`config.mk`:
```
export PLATFORM = asap7
export DESIGN_NAME = lru_grant_collector_flat
export DESIGN_NICKNAME = d
export VERILOG_FILES = /design/src/rtl/lru_grant_collector_if.sv /design/src/rtl/lru_grant_collector.sv /design/src/flat_wrapper.sv
export SDC_FILE = /design/constraint.sdc
export NUM_CORES = 1
export LEC_CHECK = 0
export BUFFER_PORTS_ARGS = -buffer_cell BUFx2_ASAP7_75t_R
export CAP_MARGIN = 20
export CORE_MARGIN = 1
export CORE_UTILIZATION = 31
export CORNER = BC
export DETAILED_ROUTE_END_ITERATION = 10
export PLACE_DENSITY = 0.66
export SLEW_MARGIN = 20
export SYNTH_ARGS = -nofsm -noshare
export SYNTH_HDL_FRONTEND = slang
export SYNTH_SLANG_ARGS = --single-unit
```
`constraint.sdc`:
```
# times in ps, capacitances in fF
create_clock -name clk -period 750 [get_ports clk]
set_clock_uncertainty 5 [all_clocks]
set_input_delay 112.5 -clock clk [delete_from_list [all_inputs] [get_ports clk]]
set_output_delay 112.5 -clock clk [all_outputs]
set_load 3 [all_outputs]
```
`src/rtl/lru_grant_collector_if.sv`:
```
// Bundle between the request sources, the LRU matrix arbiter and the grant collector.
// The master side is the environment (sources, arbiter, sink); the collector is the slave.
interface lru_grant_collector_if #(
   parameter int unsigned NUM_REQ = 10,
   parameter int unsigned DATA_W  = 32
);
   localparam int unsigned SRC_W = (NUM_REQ > 1) ? $clog2(NUM_REQ) : 1;

   logic [NUM_REQ-1:0]        src_vld;
   logic [NUM_REQ*DATA_W-1:0] src_data;
   logic [NUM_REQ-1:0]        src_rdy;
   logic [NUM_REQ-1:0]        arb_req;
   logic [NUM_REQ-1:0]        arb_gnt;
   logic                      out_vld;
   logic [DATA_W-1:0]         out_data;
   logic [SRC_W-1:0]          out_src;
   logic                      out_rdy;
   logic                      gnt_err;
   logic [NUM_REQ-1:0]        starve;

   modport master (
      output src_vld, src_data, arb_gnt, out_rdy,
      input  src_rdy, arb_req, out_vld, out_data, out_src, gnt_err, starve
   );

   modport slave (
      input  src_vld, src_data, arb_gnt, out_rdy,
      output src_rdy, arb_req, out_vld, out_data, out_src, gnt_err, starve
   );
endinterface

```
`src/rtl/lru_grant_collector.sv`:
```
// Collects the arbiter's winner into a 2-entry output FIFO, checks grant legality and
// flags sources that wait too long while the FIFO could have accepted them.
module lru_grant_collector #(
   parameter int unsigned NUM_REQ      = 10,
   parameter int unsigned DATA_W       = 32,
   parameter int unsigned STARVE_LIMIT = 64
) (
   input logic                  clk,
   input logic                  rst_b,
   lru_grant_collector_if.slave bus
);
   localparam int unsigned SRC_W  = (NUM_REQ > 1) ? $clog2(NUM_REQ) : 1;
   localparam int unsigned WAIT_W = $clog2(STARVE_LIMIT + 1);
   localparam logic [WAIT_W-1:0] WAIT_MAX = WAIT_W'(STARVE_LIMIT);

   logic [1:0]         count_q, count_d;
   logic [DATA_W-1:0]  data_q [2];
   logic [DATA_W-1:0]  data_d [2];
   logic [SRC_W-1:0]   src_q [2];
   logic [SRC_W-1:0]   src_d [2];
   logic               gnt_err_q, gnt_err_d;
   logic [NUM_REQ-1:0] starve_q, starve_d;
   logic [WAIT_W-1:0]  wait_cnt_q [NUM_REQ];
   logic [WAIT_W-1:0]  wait_cnt_d [NUM_REQ];

   logic               pop, push, space, any_gnt, legal;
   logic [NUM_REQ-1:0] src_rdy;
   logic [SRC_W-1:0]   push_src;
   logic [DATA_W-1:0]  push_data;

   // A same-cycle pop frees a slot, so full-rate streaming is possible at count==1 or 2.
   assign pop     = (count_q != 2'd0) & bus.out_rdy;
   assign space   = (count_q != 2'd2) | pop;
   assign any_gnt = |bus.arb_gnt;
   assign legal   = any_gnt
                    && ((bus.arb_gnt & (bus.arb_gnt - NUM_REQ'(1))) == '0)
                    && ((bus.arb_gnt & ~bus.arb_req) == '0);
   assign src_rdy = legal ? bus.arb_gnt : '0;
   assign push    = |src_rdy;

   assign bus.arb_req  = bus.src_vld & {NUM_REQ{space}};
   assign bus.src_rdy  = src_rdy;
   assign bus.out_vld  = (count_q != 2'd0);
   assign bus.out_data = data_q[0];
   assign bus.out_src  = src_q[0];
   assign bus.gnt_err  = gnt_err_q;
   assign bus.starve   = starve_q;

   always_comb begin
      push_src  = '0;
      push_data = '0;
      for (int i = 0; i < NUM_REQ; i++) begin
         if (src_rdy[i]) begin
            push_src  = SRC_W'(i);
            push_data = bus.src_data[i*DATA_W +: DATA_W];
         end
      end
   end

   // Entry 0 is always the head; entry 1 shifts down on pop.
   always_comb begin
      count_d = count_q;
      data_d  = data_q;
      src_d   = src_q;
      unique case ({push, pop})
         2'b10: begin
            if (count_q == 2'd0) begin
               data_d[0] = push_data;
               src_d[0]  = push_src;
            end else begin
               data_d[1] = push_data;
               src_d[1]  = push_src;
            end
            count_d = count_q + 2'd1;
         end
         2'b01: begin
            data_d[0] = data_q[1];
            src_d[0]  = src_q[1];
            count_d   = count_q - 2'd1;
         end
         2'b11: begin
            if (count_q == 2'd1) begin
               data_d[0] = push_data;
               src_d[0]  = push_src;
            end else begin
               data_d[0] = data_q[1];
               src_d[0]  = src_q[1];
               data_d[1] = push_data;
               src_d[1]  = push_src;
            end
         end
         default: ;
      endcase
   end

   // Waiting only counts while the FIFO could have taken the request.
   always_comb begin
      gnt_err_d = gnt_err_q | (any_gnt & ~legal);
      for (int i = 0; i < NUM_REQ; i++) begin
         wait_cnt_d[i] = wait_cnt_q[i];
         if (src_rdy[i] || !bus.src_vld[i]) begin
            wait_cnt_d[i] = '0;
         end else if (space && (wait_cnt_q[i] != WAIT_MAX)) begin
            wait_cnt_d[i] = wait_cnt_q[i] + WAIT_W'(1);
         end
         starve_d[i] = starve_q[i] | (wait_cnt_d[i] == WAIT_MAX);
      end
   end

   always_ff @(posedge clk or negedge rst_b) begin
      if (!rst_b) begin
         count_q   <= '0;
         gnt_err_q <= 1'b0;
         starve_q  <= '0;
         for (int e = 0; e < 2; e++) begin
            data_q[e] <= '0;
            src_q[e]  <= '0;
         end
         for (int i = 0; i < NUM_REQ; i++) begin
            wait_cnt_q[i] <= '0;
         end
      end else begin
         count_q    <= count_d;
         data_q     <= data_d;
         src_q      <= src_d;
         gnt_err_q  <= gnt_err_d;
         starve_q   <= starve_d;
         wait_cnt_q <= wait_cnt_d;
      end
   end
endmodule

```
`src/flat_wrapper.sv`:
```
// flat-port wrapper written by rule: the top's interface ports become plain ports
module lru_grant_collector_flat 
#(
   parameter int unsigned NUM_REQ      = 10,
   parameter int unsigned DATA_W       = 32,
   parameter int unsigned STARVE_LIMIT = 64
)
  (clk, rst_b, bus_src_vld, bus_src_data, bus_arb_gnt, bus_out_rdy, bus_src_rdy, bus_arb_req, bus_out_vld, bus_out_data, bus_out_src, bus_gnt_err, bus_starve);
  lru_grant_collector_if #(.NUM_REQ(NUM_REQ), .DATA_W(DATA_W)) bus_i ();
  input logic clk;
  input logic rst_b;
  input wire logic [$bits(bus_i.src_vld)-1:0] bus_src_vld;
  input wire logic [$bits(bus_i.src_data)-1:0] bus_src_data;
  input wire logic [$bits(bus_i.arb_gnt)-1:0] bus_arb_gnt;
  input wire logic [$bits(bus_i.out_rdy)-1:0] bus_out_rdy;
  output wire logic [$bits(bus_i.src_rdy)-1:0] bus_src_rdy;
  output wire logic [$bits(bus_i.arb_req)-1:0] bus_arb_req;
  output wire logic [$bits(bus_i.out_vld)-1:0] bus_out_vld;
  output wire logic [$bits(bus_i.out_data)-1:0] bus_out_data;
  output wire logic [$bits(bus_i.out_src)-1:0] bus_out_src;
  output wire logic [$bits(bus_i.gnt_err)-1:0] bus_gnt_err;
  output wire logic [$bits(bus_i.starve)-1:0] bus_starve;
  assign bus_i.src_vld = bus_src_vld;
  assign bus_i.src_data = bus_src_data;
  assign bus_i.arb_gnt = bus_arb_gnt;
  assign bus_i.out_rdy = bus_out_rdy;
  assign bus_src_rdy = bus_i.src_rdy;
  assign bus_arb_req = bus_i.arb_req;
  assign bus_out_vld = bus_i.out_vld;
  assign bus_out_data = bus_i.out_data;
  assign bus_out_src = bus_i.out_src;
  assign bus_gnt_err = bus_i.gnt_err;
  assign bus_starve = bus_i.starve;
  lru_grant_collector #(.NUM_REQ(NUM_REQ), .DATA_W(DATA_W), .STARVE_LIMIT(STARVE_LIMIT)) u_core (.clk(clk), .rst_b(rst_b), .bus(bus_i));
endmodule
```
* Word level (Yosys, flattened, before mapping) *
Cells that the tools add are included.

word-level totals
  flip-flop bits (word level) = 155
  latch bits = 0
  RAM bits = 0
  ROM bits = 0
  input port bits = 343
  logic and storage cells = 173
  memories kept = 0

cells by class
  add/subtract/negate cells = 13
  $mul = 0
  div/mod/pow operators = 0
  magnitude comparators = 0
  eq/ne operators = 28
  shift-type cells = 0
  mux-type cells = 53
  bitwise operators = 19
  reduce and logical (&&, ||, !) cells = 43

operators with widths
  operator                 number
  $mux W32                 14
  $mux W7                  20
  $pmux W32 S3             1
  $add A7 B1 Y7 const B    10
  $eq A7 B7 Y1 const B     10
  $ne A7 B7 Y1 const B     10
  $pmux W32 S2             1
  $and A10 B10 Y10         3
  $mux W4                  6
  $logic_not A10 Y1        2
  $reduce_or A10 Y1        2
  $logic_and A1 B1 Y1      12
  $mux W3                  4
  $or A1 B1 Y1             12
  $pmux W4 S3              1
  $logic_not A1 Y1         10
  $logic_or A1 B1 Y1       10
  $mux W10                 1
  $not A10 Y10             1
  $sub A10 B1 Y10 const B  1
  $pmux W4 S2              1
  $ne A2 B2 Y1 const B     3
  $reduce_bool A2 Y1       3
  $eq A2 B1 Y1 const B     2
  other kinds (13)         16

* Logic depth before layout (Yosys ltp) *
  depth after elaboration = 21
  depth in mapped cells = 13
  gate-level depth less buffers = 10

* Least setup slack after synthesis *
OpenSTA, ideal clock, no wires.

  kind = input-to-output
  start point = in bus_arb_gnt[4]
  end point = out bus_src_rdy[7]
  data arrival time = 341.8 ps
  setup slack = 290.7 ps
  stages = 10
  buffers on the path = 4
  cells stage by stage = BUFx3 -> OR4x1 -> OR3x1 -> OR4x1 -> AO211x2 -> BUFx3 -> OR3x2 -> INVx2 -> BUFx3 -> BUFx3

between the ends
  word-level cells in the longest chain between the ends = 6
  elaborated cells on any way between the ends = 9
  those cells by class = 1 x add/sub; 1 x mux; 2 x bitwise; 5 x reduce/logical

ends and longest elaborated chain
  what                     RTL line                   text
  start, declared          flat_wrapper.sv:14         input wire logic [$bits(bus_i.arb_gnt)-1:0] bus_arb_gnt;
  $sub A10 B1 Y10          lru_grant_collector.sv:36  && ((bus.arb_gnt & (bus.arb_gnt - NUM_REQ'(1))) == '0)
  $and A10 B10 Y10         lru_grant_collector.sv:36
  $logic_not A10 Y1        lru_grant_collector.sv:36
  $logic_and A1 B1 Y1      lru_grant_collector.sv:36
  $logic_and A1 B1 Y1 (*)  lru_grant_collector.sv:37  && ((bus.arb_gnt & ~bus.arb_req) == '0);
  $mux W10 (*)             lru_grant_collector.sv:38  assign src_rdy = legal ? bus.arb_gnt : '0;
  end, declared            flat_wrapper.sv:16         output wire logic [$bits(bus_i.src_rdy)-1:0] bus_src_rdy;

Mark *: on every way between the ends. The rest lies on a longest branch, timed or not.

* Final worst setup path *
  start point = in bus_out_rdy
  end point = out bus_src_rdy[9]

between the ends
  word-level cells in the longest chain between the ends = 8

ends and longest elaborated chain
  what                 RTL line                   text
  start, declared      flat_wrapper.sv:15         input wire logic [$bits(bus_i.out_rdy)-1:0] bus_out_rdy;
  $and A1 B1 Y1        lru_grant_collector.sv:32  assign pop = (count_q != 2'd0) & bus.out_rdy;
  $or A1 B1 Y1         lru_grant_collector.sv:33  assign space = (count_q != 2'd2) | pop;
  $and A10 B10 Y10     lru_grant_collector.sv:41  assign bus.arb_req = bus.src_vld & {NUM_REQ{space}};
  $not A10 Y10         lru_grant_collector.sv:37
  $and A10 B10 Y10     lru_grant_collector.sv:37
  $logic_not A10 Y1    lru_grant_collector.sv:37
  $logic_and A1 B1 Y1  lru_grant_collector.sv:37
  $mux W10             lru_grant_collector.sv:38

Every way passes these cells.

==> run metrics <==
Setup Fix Bufs, Post-CTS=0; final hold vios=0; TritonCTS buffer count=17; DRT iter0 DRCs=425; Power Total=1.10 mW; initial core utilization=31.4%; Yosys top cell by area=DFFASRHQNx1; via count=15300; Cells after Synth=around 1300; DP HPWL=4.61 mm; Distinct cells, synth=39; Slew Limit Fails=0; Max Cap Viol=0; area grow syn2layout=24.9%; worst vdd ir=1.69 mV; vias in the first global route=13800; largest net degree at the start of global routing=90; Critical Path RT=633 ps; Async SR Flop Fraction=100%; remaining antenna violation count=0; core area=about 530 um2; CP arrival=a little under 500 ps; CP Buf/Inv Count=4; kind of critical path=in -> out; run status=finished clean; worst rel slew slack=34.2%; Cell Pwr Density=5270 nW/um2; PortBufs=between 400 and 500; CP max FO=39; ANT cells=0; CTS tree=built; average size of a mapped cell=0.131 um2; final hold slack=32.3 ps; startpoint types=primary input; Crit path largest cell delay=65 ps; post-DR vias/cell=7.98; first drt pass iteration count=4; final wirelength=5.83 mm; clock tree sinks=155; clk slew on worst S/H paths=12 ps; routed len/inst=3.04 um; Layout Nets=2078; slowest cell on the critical path=AND2x2; synthesized flop and latch total=155; Die Wd=25.2 um; Post-Syn Area=around 170 um2; CP top delay family=simple AND/OR/NAND/NOR gates; Synthesis Warnings=1; Root Driver=BUFx8; residual DRC count=0; main area contributors after synthesis=DFFASRHQNx1, OA21x2, AO221x1; H-tree Lvls=4; first-pass GRT wire length=8.37 mm; Fmax=roughly 1600 MHz; Cell Chain, Critical Path=BUFx2 > NOR2x1 > AND2x2 > OR4x1 > AOI211x1 > BUFx3 > AND2x2 > NAND2x1 > INVx1 > BUFx2; CP endpoint kind=output pin; Synth Flop Type=DFFASRHQNx1; setup violators final=0; maximum clock insertion buffer count=2; Yosys top cell area share=approximately a third; clock latency at the later pin of the worst-skew pair=63 ps; Die Height=25.2 um; setup TNS=0 ps; Worst Tran Pin Value=211 ps; IO Pins=411; ratio of cells with drive above 1 in the final layout=44.2%; unrepaired setup endpoints after global routing=no; GRT Total Usage=10.6%; register area share after synthesis=a little over a third; Tmin final=611 ps; P_leak=117 nW; Worst Hold Class=reg -> reg; # hold bufs at CTS=0; row count=85; final worst path period share=81.5%; die area=637 um2; Placer Congestion=0.632; Remaining Overflow, GRT=0; post-cts sizing count=0
==> final timing paths <==
kind                                      start                      end  slack (ps)  depth (start not counted)
max                                 bus_out_rdy           bus_src_rdy[9]         139                         10
min reg2reg                u_core.bus.starve[2]     u_core.bus.starve[2]          32                          1
min in group asynchronous                 rst_b    u_core.wait_cnt_q[55]          56                          1
max in group asynchronous                 rst_b  u_core.bus.out_data[11]         531                          2
max reg2reg                   u_core.count_q[1]  u_core.bus.out_data[31]         181                         11
min                        u_core.bus.starve[2]     u_core.bus.starve[2]          32                          1
==> logic make-up (layout without fill, tap and decap cells) <==
group | after synthesis | in the layout | synth area share (%)
compound gates | 441 | 441 | 31.4
simple gates | 409 | 409 | 22.3
buf+inv | 258 | 569 | 9.39
flops | 155 | 155 | 35.1
xor+xnor | 18 | 18 | 1.72
fa+ha+maj | 1 | 1 | 0.0783
other cells | 1 | 155 | 0.0261
==> cell usage in the layout (no fill, tap or decap), drive strengths merged, types with 30 or more instances in the layout <==
cell type,count
AO21,67
AND4,43
OR2,44
TIEHI,155
AO221,63
OR3,74
OAI21,30
NAND2,93
OA21,138
DFFASRHQN,155
BUF,434
OA211,36
INV,122
AND2,46
AND3,57
==> Yosys cell counts, types with 30 or more instances <==
| cell | n |
|---|---|
| AND2x2 | 46 |
| AND3x1 | 57 |
| AND4x1 | 43 |
| AO21x1 | 67 |
| AO221x1 | 63 |
| BUFx2 | 124 |
| DFFASRHQNx1 | 155 |
| INVx1 | 117 |
| NAND2x1 | 93 |
| OA211x2 | 36 |
| OA21x2 | 138 |
| OAI21x1 | 30 |
| OR2x2 | 44 |
| OR3x1 | 72 |
==> metal layers <==
layer / wire length [um] / GRT usage, % / vias up
M7: 0 / 0 / -
M6: 0 / 0 / 0
M5: 412 / 4.56 / 0
M4: 805 / 4.86 / 314
M3: 2610 / 20.0 / 1347
M2: 2000 / 23.0 / 8248
M1: - / - / 5404
==> layout make-up <==
| cell class | count | area [um2] |
|---|---|---|
| Clock buffer | 17 | 5.31 |
| Tie cell | 155 | 6.78 |
| Clock inverter | 15 | 4.55 |
| Fill cell | 2546 | 324 |
| Inverter | 120 | 5.29 |
| Tap cell | 170 | 4.96 |
| Sequential cell | 155 | 58.8 |
| Timing Repair Buffer | 417 | 30.6 |
| Multi-Input combinational cell | 869 | 93.0 |
==> registers in the layout (all words and copies together) (netlist names) <==
name	flops
u_core.bus.out_data	32
u_core.bus.gnt_err	1
u_core.data_q	32
u_core.wait_cnt_q	70
u_core.count_q	2
u_core.bus.out_src	4
u_core.src_q	4
u_core.bus.starve	10
==> through the flow <==
| step | instances | area [um2] | setup WS (ps) | util (%) |
|---|---|---|---|---|
| global placement | 1886 | 199 | 152 | 37.4 |
| global route | 1918 | 209 | 120 | 39.3 |
| CTS | 1918 | 209 | 138 | 39.3 |
| finish | 1918 | 209 | 139 | 39.3 |
| floorplan | 1437 | 174 | 291 | - |
| detailed placement | 1886 | 199 | 140 | 37.4 |
==> report_power, final <==
part           switching, mW  total, mW  leakage (nW)  internal [mW]
registers             0.0412      0.345          17.6          0.303
logic                  0.186      0.359          92.4          0.173
clock network          0.175      0.399          6.97          0.224
Power figures use the tool's default switching activity.
